`src/rtl/addr_map_pkg.sv`:
```
// MIPS-style virtual memory map and the kseg0/kseg1 unmapped translation.
package addr_map_pkg;

    localparam logic [31:0] KSEG0_BASE = 32'h8000_0000;
    localparam logic [31:0] KSEG1_BASE = 32'hA000_0000;
    localparam logic [31:0] KSEG2_BASE = 32'hC000_0000;

    typedef struct packed {
        logic [31:0] phys;
        logic        uncached;
    } xlat_t;

    // kseg0/kseg1 alias the low 512 MB; everything else is passed through untouched.
    function automatic xlat_t virt_to_phys(input logic [31:0] addr);
        xlat_t r;
        r.phys     = addr;
        r.uncached = 1'b0;
        if (addr >= KSEG0_BASE && addr < KSEG2_BASE) begin
            r.phys     = {3'b000, addr[28:0]};
            r.uncached = (addr >= KSEG1_BASE);
        end
        return r;
    endfunction

endpackage

```
`src/rtl/cbus_pkg.sv`:
```
// Common CBus header: request/response beat formats shared by every master and slave.
package cbus_pkg;

    typedef struct packed {
        logic        valid;
        logic        is_write;
        logic [3:0]  len;       // beats minus one
        logic [3:0]  strb;
        logic [31:0] addr;
        logic [31:0] data;
    } cbus_req_t;

    typedef struct packed {
        logic        ready;
        logic        last;
        logic [31:0] data;
    } cbus_resp_t;

endpackage

```
`src/rtl/rr_picker.sv`:
```
// Combinational request picker: lowest index (mode=0) or first index at/after ptr with wrap (mode=1).
module rr_picker #(
    parameter int N     = 4,
    parameter int IDX_W = $clog2(N)
) (
    input  logic [N-1:0]     req,
    input  logic [IDX_W-1:0] ptr,
    input  logic             mode,
    output logic             found,
    output logic [IDX_W-1:0] idx
);

    logic [IDX_W-1:0] start;
    logic [IDX_W:0]   sum;
    logic [IDX_W-1:0] pos;

    always_comb begin
        found = 1'b0;
        idx   = '0;
        sum   = '0;
        pos   = '0;
        start = mode ? ptr : '0;
        for (int k = 0; k < N; k++) begin
            sum = {1'b0, start} + (IDX_W+1)'(k);
            if (sum >= (IDX_W+1)'(N)) begin
                sum = sum - (IDX_W+1)'(N);
            end
            pos = sum[IDX_W-1:0];
            if (!found && req[pos]) begin
                found = 1'b1;
                idx   = pos;
            end
        end
    end

endmodule

```
`src/rtl/cbus_xlat_arbiter.sv`:
```
// N-master CBus arbiter with burst-long grant hold and kseg0/kseg1 translation on the granted request.
//
//  state | meaning
//  ------+-----------------------------------------------------------
//  IDLE  | no burst in flight; outputs zero; arbitrate any valid master
//  BUSY  | grant_idx owns the bus until a response beat with last=1
module cbus_xlat_arbiter
    import cbus_pkg::*;
    import addr_map_pkg::*;
#(
    parameter int NUM_INPUTS = 4,
    parameter int ARB_MODE   = 0,
    parameter int IDX_W      = $clog2(NUM_INPUTS)
) (
    input  logic             clk,
    input  logic             reset,
    input  cbus_req_t        ireqs  [NUM_INPUTS],
    output cbus_resp_t       iresps [NUM_INPUTS],
    output cbus_req_t        oreq,
    input  cbus_resp_t       oresp,
    output logic             uncached,
    output logic             busy,
    output logic [IDX_W-1:0] grant_idx
);

    typedef enum logic {
        IDLE = 1'b0,
        BUSY = 1'b1
    } state_t;

    state_t           state, state_n;
    logic [IDX_W-1:0] grant_n;
    logic [IDX_W-1:0] rr_ptr, rr_n;
    logic [NUM_INPUTS-1:0] req_vec;
    logic             pick_found;
    logic [IDX_W-1:0] pick_idx;
    logic             burst_done;
    cbus_req_t        sel_req;
    xlat_t            xl;

    always_comb begin
        for (int i = 0; i < NUM_INPUTS; i++) begin
            req_vec[i] = ireqs[i].valid;
        end
    end

    rr_picker #(
        .N     (NUM_INPUTS),
        .IDX_W (IDX_W)
    ) u_picker (
        .req   (req_vec),
        .ptr   (rr_ptr),
        .mode  (ARB_MODE == 1),
        .found (pick_found),
        .idx   (pick_idx)
    );

    assign burst_done = oresp.ready && oresp.last;

    always_ff @(posedge clk) begin
        if (reset) begin
            state     <= IDLE;
            grant_idx <= '0;
            rr_ptr    <= '0;
        end else begin
            state     <= state_n;
            grant_idx <= grant_n;
            rr_ptr    <= rr_n;
        end
    end

    always_comb begin
        state_n = state;
        grant_n = grant_idx;
        rr_n    = rr_ptr;
        case (state)
            IDLE: begin
                if (pick_found) begin
                    state_n = BUSY;
                    grant_n = pick_idx;
                end
            end
            BUSY: begin
                if (burst_done) begin
                    state_n = IDLE;
                    // Pointer moves past the finisher so it is searched last next time.
                    if (ARB_MODE == 1) begin
                        rr_n = (grant_idx == IDX_W'(NUM_INPUTS-1)) ? '0 : grant_idx + IDX_W'(1);
                    end
                end
            end
            default: state_n = IDLE;
        endcase
    end

    assign sel_req = ireqs[grant_idx];
    assign xl      = virt_to_phys(sel_req.addr);
    assign busy    = (state == BUSY);

    always_comb begin
        oreq     = '0;
        uncached = 1'b0;
        if (busy) begin
            oreq      = sel_req;
            oreq.addr = xl.phys;
            uncached  = xl.uncached;
        end
        for (int i = 0; i < NUM_INPUTS; i++) begin
            iresps[i] = (busy && grant_idx == IDX_W'(i)) ? oresp : '0;
        end
    end

    a_granted_holds_valid: assert property (
        @(posedge clk) disable iff (reset)
        busy |-> sel_req.valid
    );

    a_granted_req_stable: assert property (
        @(posedge clk) disable iff (reset)
        (busy && !burst_done) |=> $stable(sel_req)
    );

endmodule
```
`config.mk`:
```
export PLATFORM = ihp-sg13g2
export DESIGN_NAME = cbus_xlat_arbiter
export DESIGN_NICKNAME = d
export VERILOG_FILES = /design/src/rtl/addr_map_pkg.sv /design/src/rtl/cbus_pkg.sv /design/src/rtl/rr_picker.sv /design/src/rtl/cbus_xlat_arbiter.sv
export SDC_FILE = /design/constraint.sdc
export NUM_CORES = 1
export LEC_CHECK = 0
export BUFFER_PORTS_ARGS = -buffer_cell sg13g2_buf_2
export CORE_AREA = 22 22 164 167
export DETAILED_ROUTE_END_ITERATION = 12
export DIE_AREA = 0 0 186 189
export PLACE_DENSITY_LB_ADDON = 0.2
export SLEW_MARGIN = 0
export SYNTH_ARGS = -nofsm -noshare
export SYNTH_HDL_FRONTEND = slang
export SYNTH_SLANG_ARGS = --single-unit
```
`constraint.sdc`:
```
create_clock -name clk -period 1.3 [get_ports clk]
set_clock_uncertainty 0.15 [all_clocks]
set_input_delay 0 -clock clk [delete_from_list [all_inputs] [get_ports clk]]
set_output_delay 0 -clock clk [all_outputs]
set_load 0.01 [all_outputs]
```
`ihp-sg13g2_excerpts/config.mk`:
```
# Excerpt of ihp-sg13g2/config.mk
# The design's config.mk overrides what is set with ?=.
export DONT_USE_CELLS += \
sg13g2_lgcp_1 \
sg13g2_sighold \
sg13g2_slgcp_1 \
sg13g2_dfrbp_2
export MIN_ROUTING_LAYER    ?= Metal2
export MAX_ROUTING_LAYER    ?= Metal5
```
`ihp-sg13g2_excerpts/tech.lef`:
```
# Excerpt of ihp-sg13g2/lef/sg13g2_tech.lef
LAYER Metal1
  TYPE ROUTING ;
  DIRECTION HORIZONTAL ;
  PITCH 0.42 ;
  WIDTH 0.16 ;
END Metal1
LAYER Metal2
  TYPE ROUTING ;
  DIRECTION VERTICAL ;
  PITCH 0.48 ;
  WIDTH 0.20 ;
END Metal2
LAYER Metal3
  TYPE ROUTING ;
  DIRECTION HORIZONTAL ;
  PITCH 0.42 ;
  WIDTH 0.20 ;
END Metal3
LAYER Metal4
  TYPE ROUTING ;
  DIRECTION VERTICAL ;
  PITCH 0.48 ;
  WIDTH 0.20 ;
END Metal4
LAYER Metal5
  TYPE ROUTING ;
  DIRECTION HORIZONTAL ;
  PITCH 0.42 ;
  WIDTH 0.20 ;
END Metal5
# Excerpt of ihp-sg13g2/lef/sg13g2_stdcell.lef
SITE CoreSite
  CLASS CORE ;
  SIZE 0.48 BY 3.78 ;
END CoreSite
```
`ihp-sg13g2_excerpts/setRC.tcl`:
```
# Excerpt of ihp-sg13g2/setRC.tcl
# Resistance in kohm and capacitance in pF, per um of wire. Final timing uses extracted values instead.
set_layer_rc -layer Metal2 -resistance 2.53519E-03 -capacitance 1.69121E-04
set_layer_rc -layer Metal3 -resistance 1.54329E-03 -capacitance 1.82832E-04
set_layer_rc -layer Metal4 -resistance 6.31424E-04 -capacitance 1.66454E-04
set_layer_rc -layer Metal5 -resistance 6.84051E-04 -capacitance 8.57431E-05
set_wire_rc -signal -resistance 2.07259E-03 -capacitance 1.73072E-04
set_wire_rc -clock -resistance 2.48603E-03 -capacitance 1.44812E-04
```
`ihp-sg13g2_excerpts/cells.lib`:
```
/* Excerpt of the cell library that the flow read, with its values unchanged. It holds, for a
   selection of cell families, the type with the most total area after synthesis of run 1. Some
   cells of the worst setup path after synthesis of run 1 are included. Delay tables are given for
   some arcs of that path, cut to the rows and columns near its slews and loads. Of an arc's
   conditions, only those that set its delay on the path are kept. Other cells, attributes and
   tables are omitted. */
/* ihp-sg13g2/lib/sg13g2_stdcell_typ_1p20V_25C.lib */
library (sg13g2_stdcell_typ_1p20V_25C) {
  delay_model : table_lookup;
  capacitive_load_unit (1,pf);
  leakage_power_unit : "1pW";
  time_unit : "1ns";
  voltage_unit : "1V";
  nom_temperature : 25;
  nom_voltage : 1.2;
  operating_conditions (sg13g2_stdcell_typ_1p20V_25C) {
    process : 1;
    temperature : 25;
    voltage : 1.2;
  }
  lu_table_template (TIMING_DELAY_7x7ds1) {
    variable_1 : input_net_transition;
    variable_2 : total_output_net_capacitance;
  }
  cell (sg13g2_and2_1) {
    area : 9.072;
    cell_leakage_power : 137.61;
    pin (X) {
      direction : "output";
      function : "(A*B)";
      max_capacitance : 0.3;
      timing () {
        related_pin : "B";
        timing_sense : positive_unate;
        timing_type : combinational;
        cell_fall (TIMING_DELAY_7x7ds1) {
          index_1 ("0.0186, 0.0966");
          index_2 ("0.001, 0.0234");
          values ( \
            "0.0614448, 0.117965", \
            "0.0973659, 0.155017" \
          );
        }
      }
    }
    pin (A) {
      direction : "input";
      capacitance : 0.00254256;
    }
    pin (B) {
      direction : "input";
      capacitance : 0.00253612;
    }
  }
  cell (sg13g2_buf_16) {
    area : 45.36;
    cell_leakage_power : 1385.39;
    pin (X) {
      direction : "output";
      function : "A";
      max_capacitance : 4.8;
      timing () {
        related_pin : "A";
        timing_sense : positive_unate;
        timing_type : combinational;
        cell_rise (TIMING_DELAY_7x7ds1) {
          index_1 ("0.0186, 0.0966, 0.174");
          index_2 ("0.001, 0.3744");
          values ( \
            "0.0559696, 0.129942", \
            "0.09361, 0.168776", \
            "0.118026, 0.195208" \
          );
        }
      }
    }
    pin (A) {
      direction : "input";
      capacitance : 0.0170499;
    }
  }
  cell (sg13g2_dfrbpq_1) {
    area : 48.9888;
    cell_leakage_power : 510.516;
    pin (Q) {
      direction : "output";
      function : "IQ";
      max_capacitance : 0.3;
      timing () {
        related_pin : "CLK";
        timing_sense : non_unate;
        timing_type : rising_edge;
        cell_rise (TIMING_DELAY_7x7ds1) {
          index_1 ("0.0186, 0.0966");
          index_2 ("0.0234, 0.039");
          values ( \
            "0.221556, 0.264872", \
            "0.259702, 0.303134" \
          );
        }
      }
    }
    pin (CLK) {
      direction : "input";
      capacitance : 0.00276968;
    }
    pin (D) {
      direction : "input";
      capacitance : 0.00141962;
    }
    pin (RESET_B) {
      direction : "input";
      capacitance : 0.00508666;
    }
    ff (IQ,IQN) {
      clear : "RESET_B'";
      clocked_on : "CLK";
      next_state : "D";
    }
  }
  cell (sg13g2_mux4_1) {
    area : 38.1024;
    cell_leakage_power : 464.975;
    pin (X) {
      direction : "output";
      function : "(A0*(!S0*!S1))+(A1*(S0*!S1))+(A2*(!S0*S1))+(A3*(S0*S1))";
      max_capacitance : 0.3;
      timing () {
        related_pin : "S0";
        timing_sense : negative_unate;
        timing_type : combinational;
        when : "(A2 * !A3 * S1)";
        cell_fall (TIMING_DELAY_7x7ds1) {
          index_1 ("0.0186, 0.0966, 0.174");
          index_2 ("0.001, 0.0234, 0.039");
          values ( \
            "0.194835, 0.275779, 0.316005", \
            "0.234428, 0.315231, 0.355565", \
            "0.259685, 0.3404, 0.380296" \
          );
        }
      }
    }
    pin (A0) {
      direction : "input";
      capacitance : 0.0027824;
    }
    pin (A1) {
      direction : "input";
      capacitance : 0.00275974;
    }
    pin (A2) {
      direction : "input";
      capacitance : 0.00278105;
    }
    pin (A3) {
      direction : "input";
      capacitance : 0.00284281;
    }
    pin (S0) {
      direction : "input";
      capacitance : 0.00824878;
    }
    pin (S1) {
      direction : "input";
      capacitance : 0.00501805;
    }
  }
}
```
* Cells and area after synthesis of run 1, for the excerpt's cell types *
instances and area
  cell type                      count  total area (µm²)
  mux4_1                         74     2819.6
  and2_1                         210    1905.1
  buf_16                         10     453.6
  dfrbpq_1                       3      147.0
  types not in the excerpt (18)  56     782.0
  all cells                      353    6107.3

* Slew, load and delay along the worst setup path after synthesis of run 1 *
OpenSTA, ideal clock, no wires.

launch
  path type = register to output
  launch clock arrival = 0.0000 ns

arc by arc
  cell type  timing arc  edges         slew at the input (ns)  load capacitance (pF)  arc delay (ns)  arrival at the output (ns)
  dfrbpq_1   CLK -> Q    rise -> rise  0.0000                  0.0273                 0.2234          0.2234
  buf_16     A -> X      rise -> rise  0.1189                  0.0554                 0.1117          0.3351
  buf_16     A -> X      rise -> rise  0.0321                  0.1271                 0.0875          0.4226
  buf_16     A -> X      rise -> rise  0.0456                  0.0983                 0.0884          0.5110
  mux4_1     S0 -> X     rise -> fall  0.0392                  0.0025                 0.2106          0.7216
  and2_1     B -> X      fall -> fall  0.0370                  0.0100                 0.0927          0.8143

at the end point
  data arrival time = 0.8143 ns
  data required time = 1.1500 ns
  path slack = 0.3357 ns

==> reports/metrics.cfg, run 1 <==
[synthesis]
synth_top_area_frac=0.462
ys.flop_type=dfrbpq_1
netlist_area_sq_um=6110
synth.area.top_cells=mux4_1 46%, and2_1 31%, buf_16 7.4%
yosysSeqAreaShare=0.0241
yosysUniqueCellTypes=22
yosysMostFrequentCell=and2_1
ys_top_cells_by_count=210 x and2_1, 74 x mux4_1, 14 x buf_8
synth_area_per_cell_sq_um=17.3
yosysTopAreaCell=mux4_1
syn_inst=353
ys_warn_count=1
synth_seq_cells=3

[worst_hold_path]
hp-class=input port to register
holdPathEnd=busy
min-delay-start=oresp[33]
holdPathStages=3

[cts]
numCtsBuffers=3
root_buffer=buf_8
htreeDepth=1
cts_tree=done
clk_latency_ps=120
cts.sinks=3
clk_pin_slew_ps=20
clockBufferDepth=2

[sta]
min_period_ps=1250
setup_viol=0
maxSlewViolCount=0
slew_headroom=0.885
drv_fanout=0
finalCritPeriodShare=0.964
finalHoldViolations=0
fmax_ghz=0.798
worst_slew_pin_slew_ps=287

[critical_path]
critPathArrivalTime_ps=1100
rr_worst_depth=4
required_ps=1150
r2r-end=grant_idx[0]
path_class=register to primary output
critPathMaxFanout=7
endpoint_kind=primary output
reg2reg_setup_slack_ps=60
regToRegStartpoint=busy
crit_start=grant_idx[0]
cp-start-kind=register

[placed_design]
dp_cells=923
io_buffers=545
post_dp_cell_area_sq_um=10700
place_congestion=0.675
dp_hpwl_um=31300

[status]
status=complete, no violations

[finish]
drive_above_1_share=0.624
final_cell_area_sq_um=10900
antenna_cells=0
layout.nets=1267
area_growth_pct=79.2
stdcell_count=934

[die]
fp.dieH_um=189
core_area_sq_um=20300
taps=0
core.rowCount=38
io_pins=546
initial_core_util=0.300
dieArea_sq_um=35200
die_w_um=186

[drt]
drt-vias-per-instance=4.96
drc=0
wire_per_inst_um=36.3
drt_iter0_markers=229
drtAntennaViolNets=0
totalWireLength_um=33900
first_pass_iters=4
vias=4633

[power_and_ir_drop]
p_comb_frac=0.808
power_density_nw_per_um2=170
p_switching_uw=637
internal_power_mw=1.23
p_sw_frac=0.342
seqPwrFrac=0.075
ir_drop_uv=2490
p_clk_frac=0.117
leakage_nw=668

[global_route]
antenna_found_initial=0
grt_overflow=0
grt_max_degree=9
grt_pass1_wl_um=44100
grt_pass1_vias=4875
grt_use_total=0.120

[flow_run]
drv_cap=0

==> registers in the layout, summed over array words and instances, names as in the netlist <==
| name | count |
|---|---|
| busy | 1 |
| grant_idx | 2 |
==> power groups by stage <==
stage | logic, mW | registers, mW | clock network [mW]
2_1_floorplan | 0.864 | 0.139 | 0
3_3_place_gp | 1.47 | 0.139 | 0
3_5_place_dp | 1.47 | 0.140 | 0
4_1_cts | 1.49 | 0.139 | 0.219
5_1_grt | 1.60 | 0.141 | 0.227
6_report | 1.50 | 0.140 | 0.218
==> what timing repair did <==
action | 4_1_cts | 5_1_grt
setup endpoints to repair | 13 | 114
hold buffers | 6 | 0
gates resized for setup | 3 | 15
pin swaps | 0 | 1
setup buffers | 0 | 1
hold endpoints to repair | 3 | 0
==> worst max path at each step <==
stage | endpoint | slack [ps]
floorplan | oreq[21] | 340
global placement | oreq[23] | 130
detailed placement | oreq[11] | 110
CTS | oreq[11] | 0.4
global route | iresps[135] | -1
finish | oreq[46] | 50
==> layout by cell type (no fill, tap or decap), types with 3 or more instances in the layout <==
cell type      count
inv_1              5
buf_8             12
dlygate4sd3_1      6
buf_1             38
and2_1           210
a21oi_1            3
buf_2            558
tiehi              3
buf_4              7
mux4_1            74
==> cells by family (layout without fill, tap and decap cells) <==
kind of cell,count (synthesis),after routing,share of synthesized area
compound gates,7,7,0.0119
buf+inv,47,626,0.168
flops,3,3,0.0241
mux,74,74,0.462
other cells,1,3,0.00119
simple gates,221,221,0.333
==> through the flow <==
step | hold WS [ps] | setup WS [ps] | power, mW | setup TNS [ps] | utilization
finish | 24.1 | 46.8 | 1.86 | 0 | 0.538
global route | 47.5 | -1.17 | 1.97 | -1.43 | 0.538
CTS | 24.8 | 0.383 | 1.85 | 0 | 0.534
detailed placement | -6.94 | 107 | 1.61 | 0 | 0.525
global placement | -9.90 | 132 | 1.61 | 0 | 0.525
floorplan | -97.3 | 336 | 1.00 | 0 | -
==> area by class of cell <==
cell class / count / area, sq um
sequential: 3 / 149
fill: 1260 / 9390
tie: 3 / 21.8
clock buffer: 3 / 70.8
multi-input combinational: 302 / 4930
timing repair buffer: 618 / 5750
inverter: 4 / 21.8
clock inverter: 1 / 5.44
==> per-layer routing <==
layer | GRT usage | wire, um | vias up
Metal4 | 0 | 375 | 0
Metal5 | 0 | 0 | -
Metal1 | - | - | 2489
Metal3 | 0.207 | 16700 | 46
Metal2 | 0.279 | 16900 | 2098
==> critical path: stages (launching register included) <==
cell and delay (ps):
dfrbpq_1 210, buf_8 110, buf_2 190, mux4_1 290
and2_1 100, buf_2 90
Power figures use the tool's default switching activity.
==> run 2: changes to the inputs <==
--- a/config.mk
+++ b/config.mk
@@ -6,11 +6,12 @@
 export NUM_CORES = 1
 export LEC_CHECK = 0
 export BUFFER_PORTS_ARGS = -buffer_cell sg13g2_buf_2
-export CORE_AREA = 22 22 164 167
+export CORE_MARGIN = 22
+export CORE_UTILIZATION = 33
 export DETAILED_ROUTE_END_ITERATION = 12
-export DIE_AREA = 0 0 186 189
 export PLACE_DENSITY_LB_ADDON = 0.2
 export SLEW_MARGIN = 0
 export SYNTH_ARGS = -nofsm -noshare
 export SYNTH_HDL_FRONTEND = slang
+export SYNTH_HIERARCHICAL = 1
 export SYNTH_SLANG_ARGS = --single-unit
==> constraint.sdc (replaced) <==
create_clock -name clk -period 1.1 [get_ports clk]
set_clock_uncertainty 0.15 [all_clocks]
set_input_delay 0 -clock clk [delete_from_list [all_inputs] [get_ports clk]]
set_output_delay 0 -clock clk [all_outputs]
set_load 0.01 [all_outputs]
==> reports/metrics.cfg, run 2 <==
[critical_path]
required_ps=950
critPathMaxFanout=8
cp.depth=5
rr_worst_depth=4
slowest_stage=mux4_1
critPathArrivalTime_ps=1000
critPathBufInv=3
cpLargestDelayFamily=buffers and inverters
cp-start-kind=register
crit_chain=buf_8 > buf_8 > mux4_1 > and2_1 > buf_2
max_stage_delay_ps=240
cp_common_cell=buf_8
path_class=register to primary output
endpoint_kind=primary output

[sta]
setup_ws_ps=-48.6
rsz0062_at_grt=yes
worst_slew_pin_slew_ps=194
drv_fanout=0
finalCritPeriodShare=1.04
min_period_ps=1150
hold_slack_ps=37.2
setup_tns_ps=-1010
setup_viol=63
finalHoldViolations=0
fmax_ghz=0.871
slew_headroom=0.923
maxSlewViolCount=0

[die]
core.rowCount=37
die_w_um=185
io_pins=546
core_area_sq_um=19700
dieArea_sq_um=34100
fp.dieH_um=185
taps=0
initial_core_util=0.333

[placed_design]
io_buffers=545
dp_cells=969
dp_hpwl_um=34100
place_congestion=0.681

[global_route]
antenna_found_initial=0
grt_overflow=0
grt_max_degree=11
grt_pass1_wl_um=48600
grt_pass1_vias=5243
grt_use_total=0.135

[cts]
cts.sinks=3
htreeDepth=1
clockBufferDepth=2
clk_latency_ps=120
root_buffer=buf_8
numCtsBuffers=3
cts_tree=done
clk_pin_slew_ps=20

[power_and_ir_drop]
ir_drop_uv=2920
seqPwrFrac=0.064
power_density_nw_per_um2=224
p_comb_frac=0.844
p_switching_uw=902
power_mw=2.72
p_clk_frac=0.092
internal_power_mw=1.82
leakage_nw=584
p_sw_frac=0.332

[status]
violations=negative setup slack
status=finished with violations

[finish]
largest_reg_flops=2
area_growth_pct=85.9
layout.nets=1323
layout_common_cells=557 x buf_2, 209 x and2_1, 74 x mux4_1, 34 x buf_8, 22 x buf_1
regMostFlops=grant_idx
seqCellArea_sq_um=152
fillers=1131
stdcell_count=990
antenna_cells=0
final_common_cell=buf_2
multiInputGateArea_sq_um=5290
drive_above_1_share=0.630

[synthesis]
synth_seq_cells=3
netlist_area_sq_um=6540
yosysTopAreaCell=mux4_1
yosysUniqueCellTypes=31
ys_warn_count=4
synth_area_per_cell_sq_um=16.6
syn_inst=395
ys_top_cells_by_count=211 x and2_1, 74 x mux4_1, 17 x buf_8
synth.area.top_cells=mux4_1 43%, and2_1 29%, buf_16 6.9%
ys.flop_type=dfrbpq_1
yosysSeqAreaShare=0.0225
synth_top_area_frac=0.431
yosysMostFrequentCell=and2_1

[flow_run]
drv_cap=0

[worst_hold_path]
holdPathStages=4
hp-class=input port to register

[drt]
drt-vias-per-instance=5.39
wire_per_inst_um=37.6
drc=0
drtAntennaViolNets=0
totalWireLength_um=37200
first_pass_iters=4
vias=5336
drt_iter0_markers=350

==> run 2: cell types whose count changed after synthesis, moves of 3 or more <==
cell / change
o21ai_1: +3
nor2_1: +6
nand2_1: +8
nand2b_1: +6
buf_8: +3
nand3_1: +5
==> run 2: area by class of cell <==
type / instances / area share
inverters: 2 / 0.000896
clock buffers: 3 / 0.00582
flip-flops and latches: 3 / 0.0125
clock inverters: 1 / 0.000448
multi-input cells: 342 / 0.435
tie cells: 7 / 0.00418
repair buffers: 632 / 0.541
==> run 2: power by group through the flow <==
stage / Clock (mW) / Sequential [mW] / Combinational, mW
floorplan: 0 / 0.167 / 1.27
global placement: 0 / 0.169 / 2.08
detailed placement: 0 / 0.170 / 2.10
CTS: 0.254 / 0.173 / 2.23
global route: 0.263 / 0.176 / 2.42
finish: 0.252 / 0.173 / 2.30
==> run 2: kinds of logic after synthesis <==
kind of cell / after synthesis / share of synthesized area
buffers and inverters: 48 / 0.167
and+or+nand+nor: 253 / 0.352
xor gates and xnor gates: 1 / 0.00222
DFF: 3 / 0.0225
AOI/OAI and AO/OA: 12 / 0.0180
other: 2 / 0.00222
muxes: 76 / 0.437
==> run 2: what timing repair did <==
item | 4_1_cts | 5_1_grt
hold endpoints to repair | 3 | 0
gates resized for setup | 47 | 22
pin swaps | 8 | 7
setup buffers | 10 | 6
hold buffers | 1 | 0
endpoints found under the setup margin | 171 | 194
==> run 2: per-stage QoR <==
stage	util	worst slack, ps	instance area [sq um]
after floorplan	-	163	6580
after global placement	0.578	4.38	11400
after detailed placement	0.578	-22.9	11400
after CTS	0.604	-48.8	11900
after global routing	0.618	-101	12200
final	0.618	-48.6	12200
==> run 2: worst reg2reg max path, stage by stage (launching register included) <==
cell,delay (ps)
dfrbpq_2,190
buf_1,120
nor2b_1,160
nand2b_1,110
a21oi_1,60
==> run 2: path summary, 6_finish.rpt <==
| check | startpoint | end | slack [ps] |
|---|---|---|---|
| worst max-delay path | grant_idx[0] | oreq[14] | -50 |
| worst min register to register | busy | busy | 310 |
| worst max register to register | busy | grant_idx[0] | 200 |
| worst min-delay path | oresp[32] | busy | 40 |
==> run 2: routing by layer <==
layer,global-route usage,routed length [um],up-vias
Metal1,-,-,2651
Metal2,0.344,19600,2558
Metal3,0.212,16400,127
Metal4,0.000801,1260,0
Metal5,0,0,-
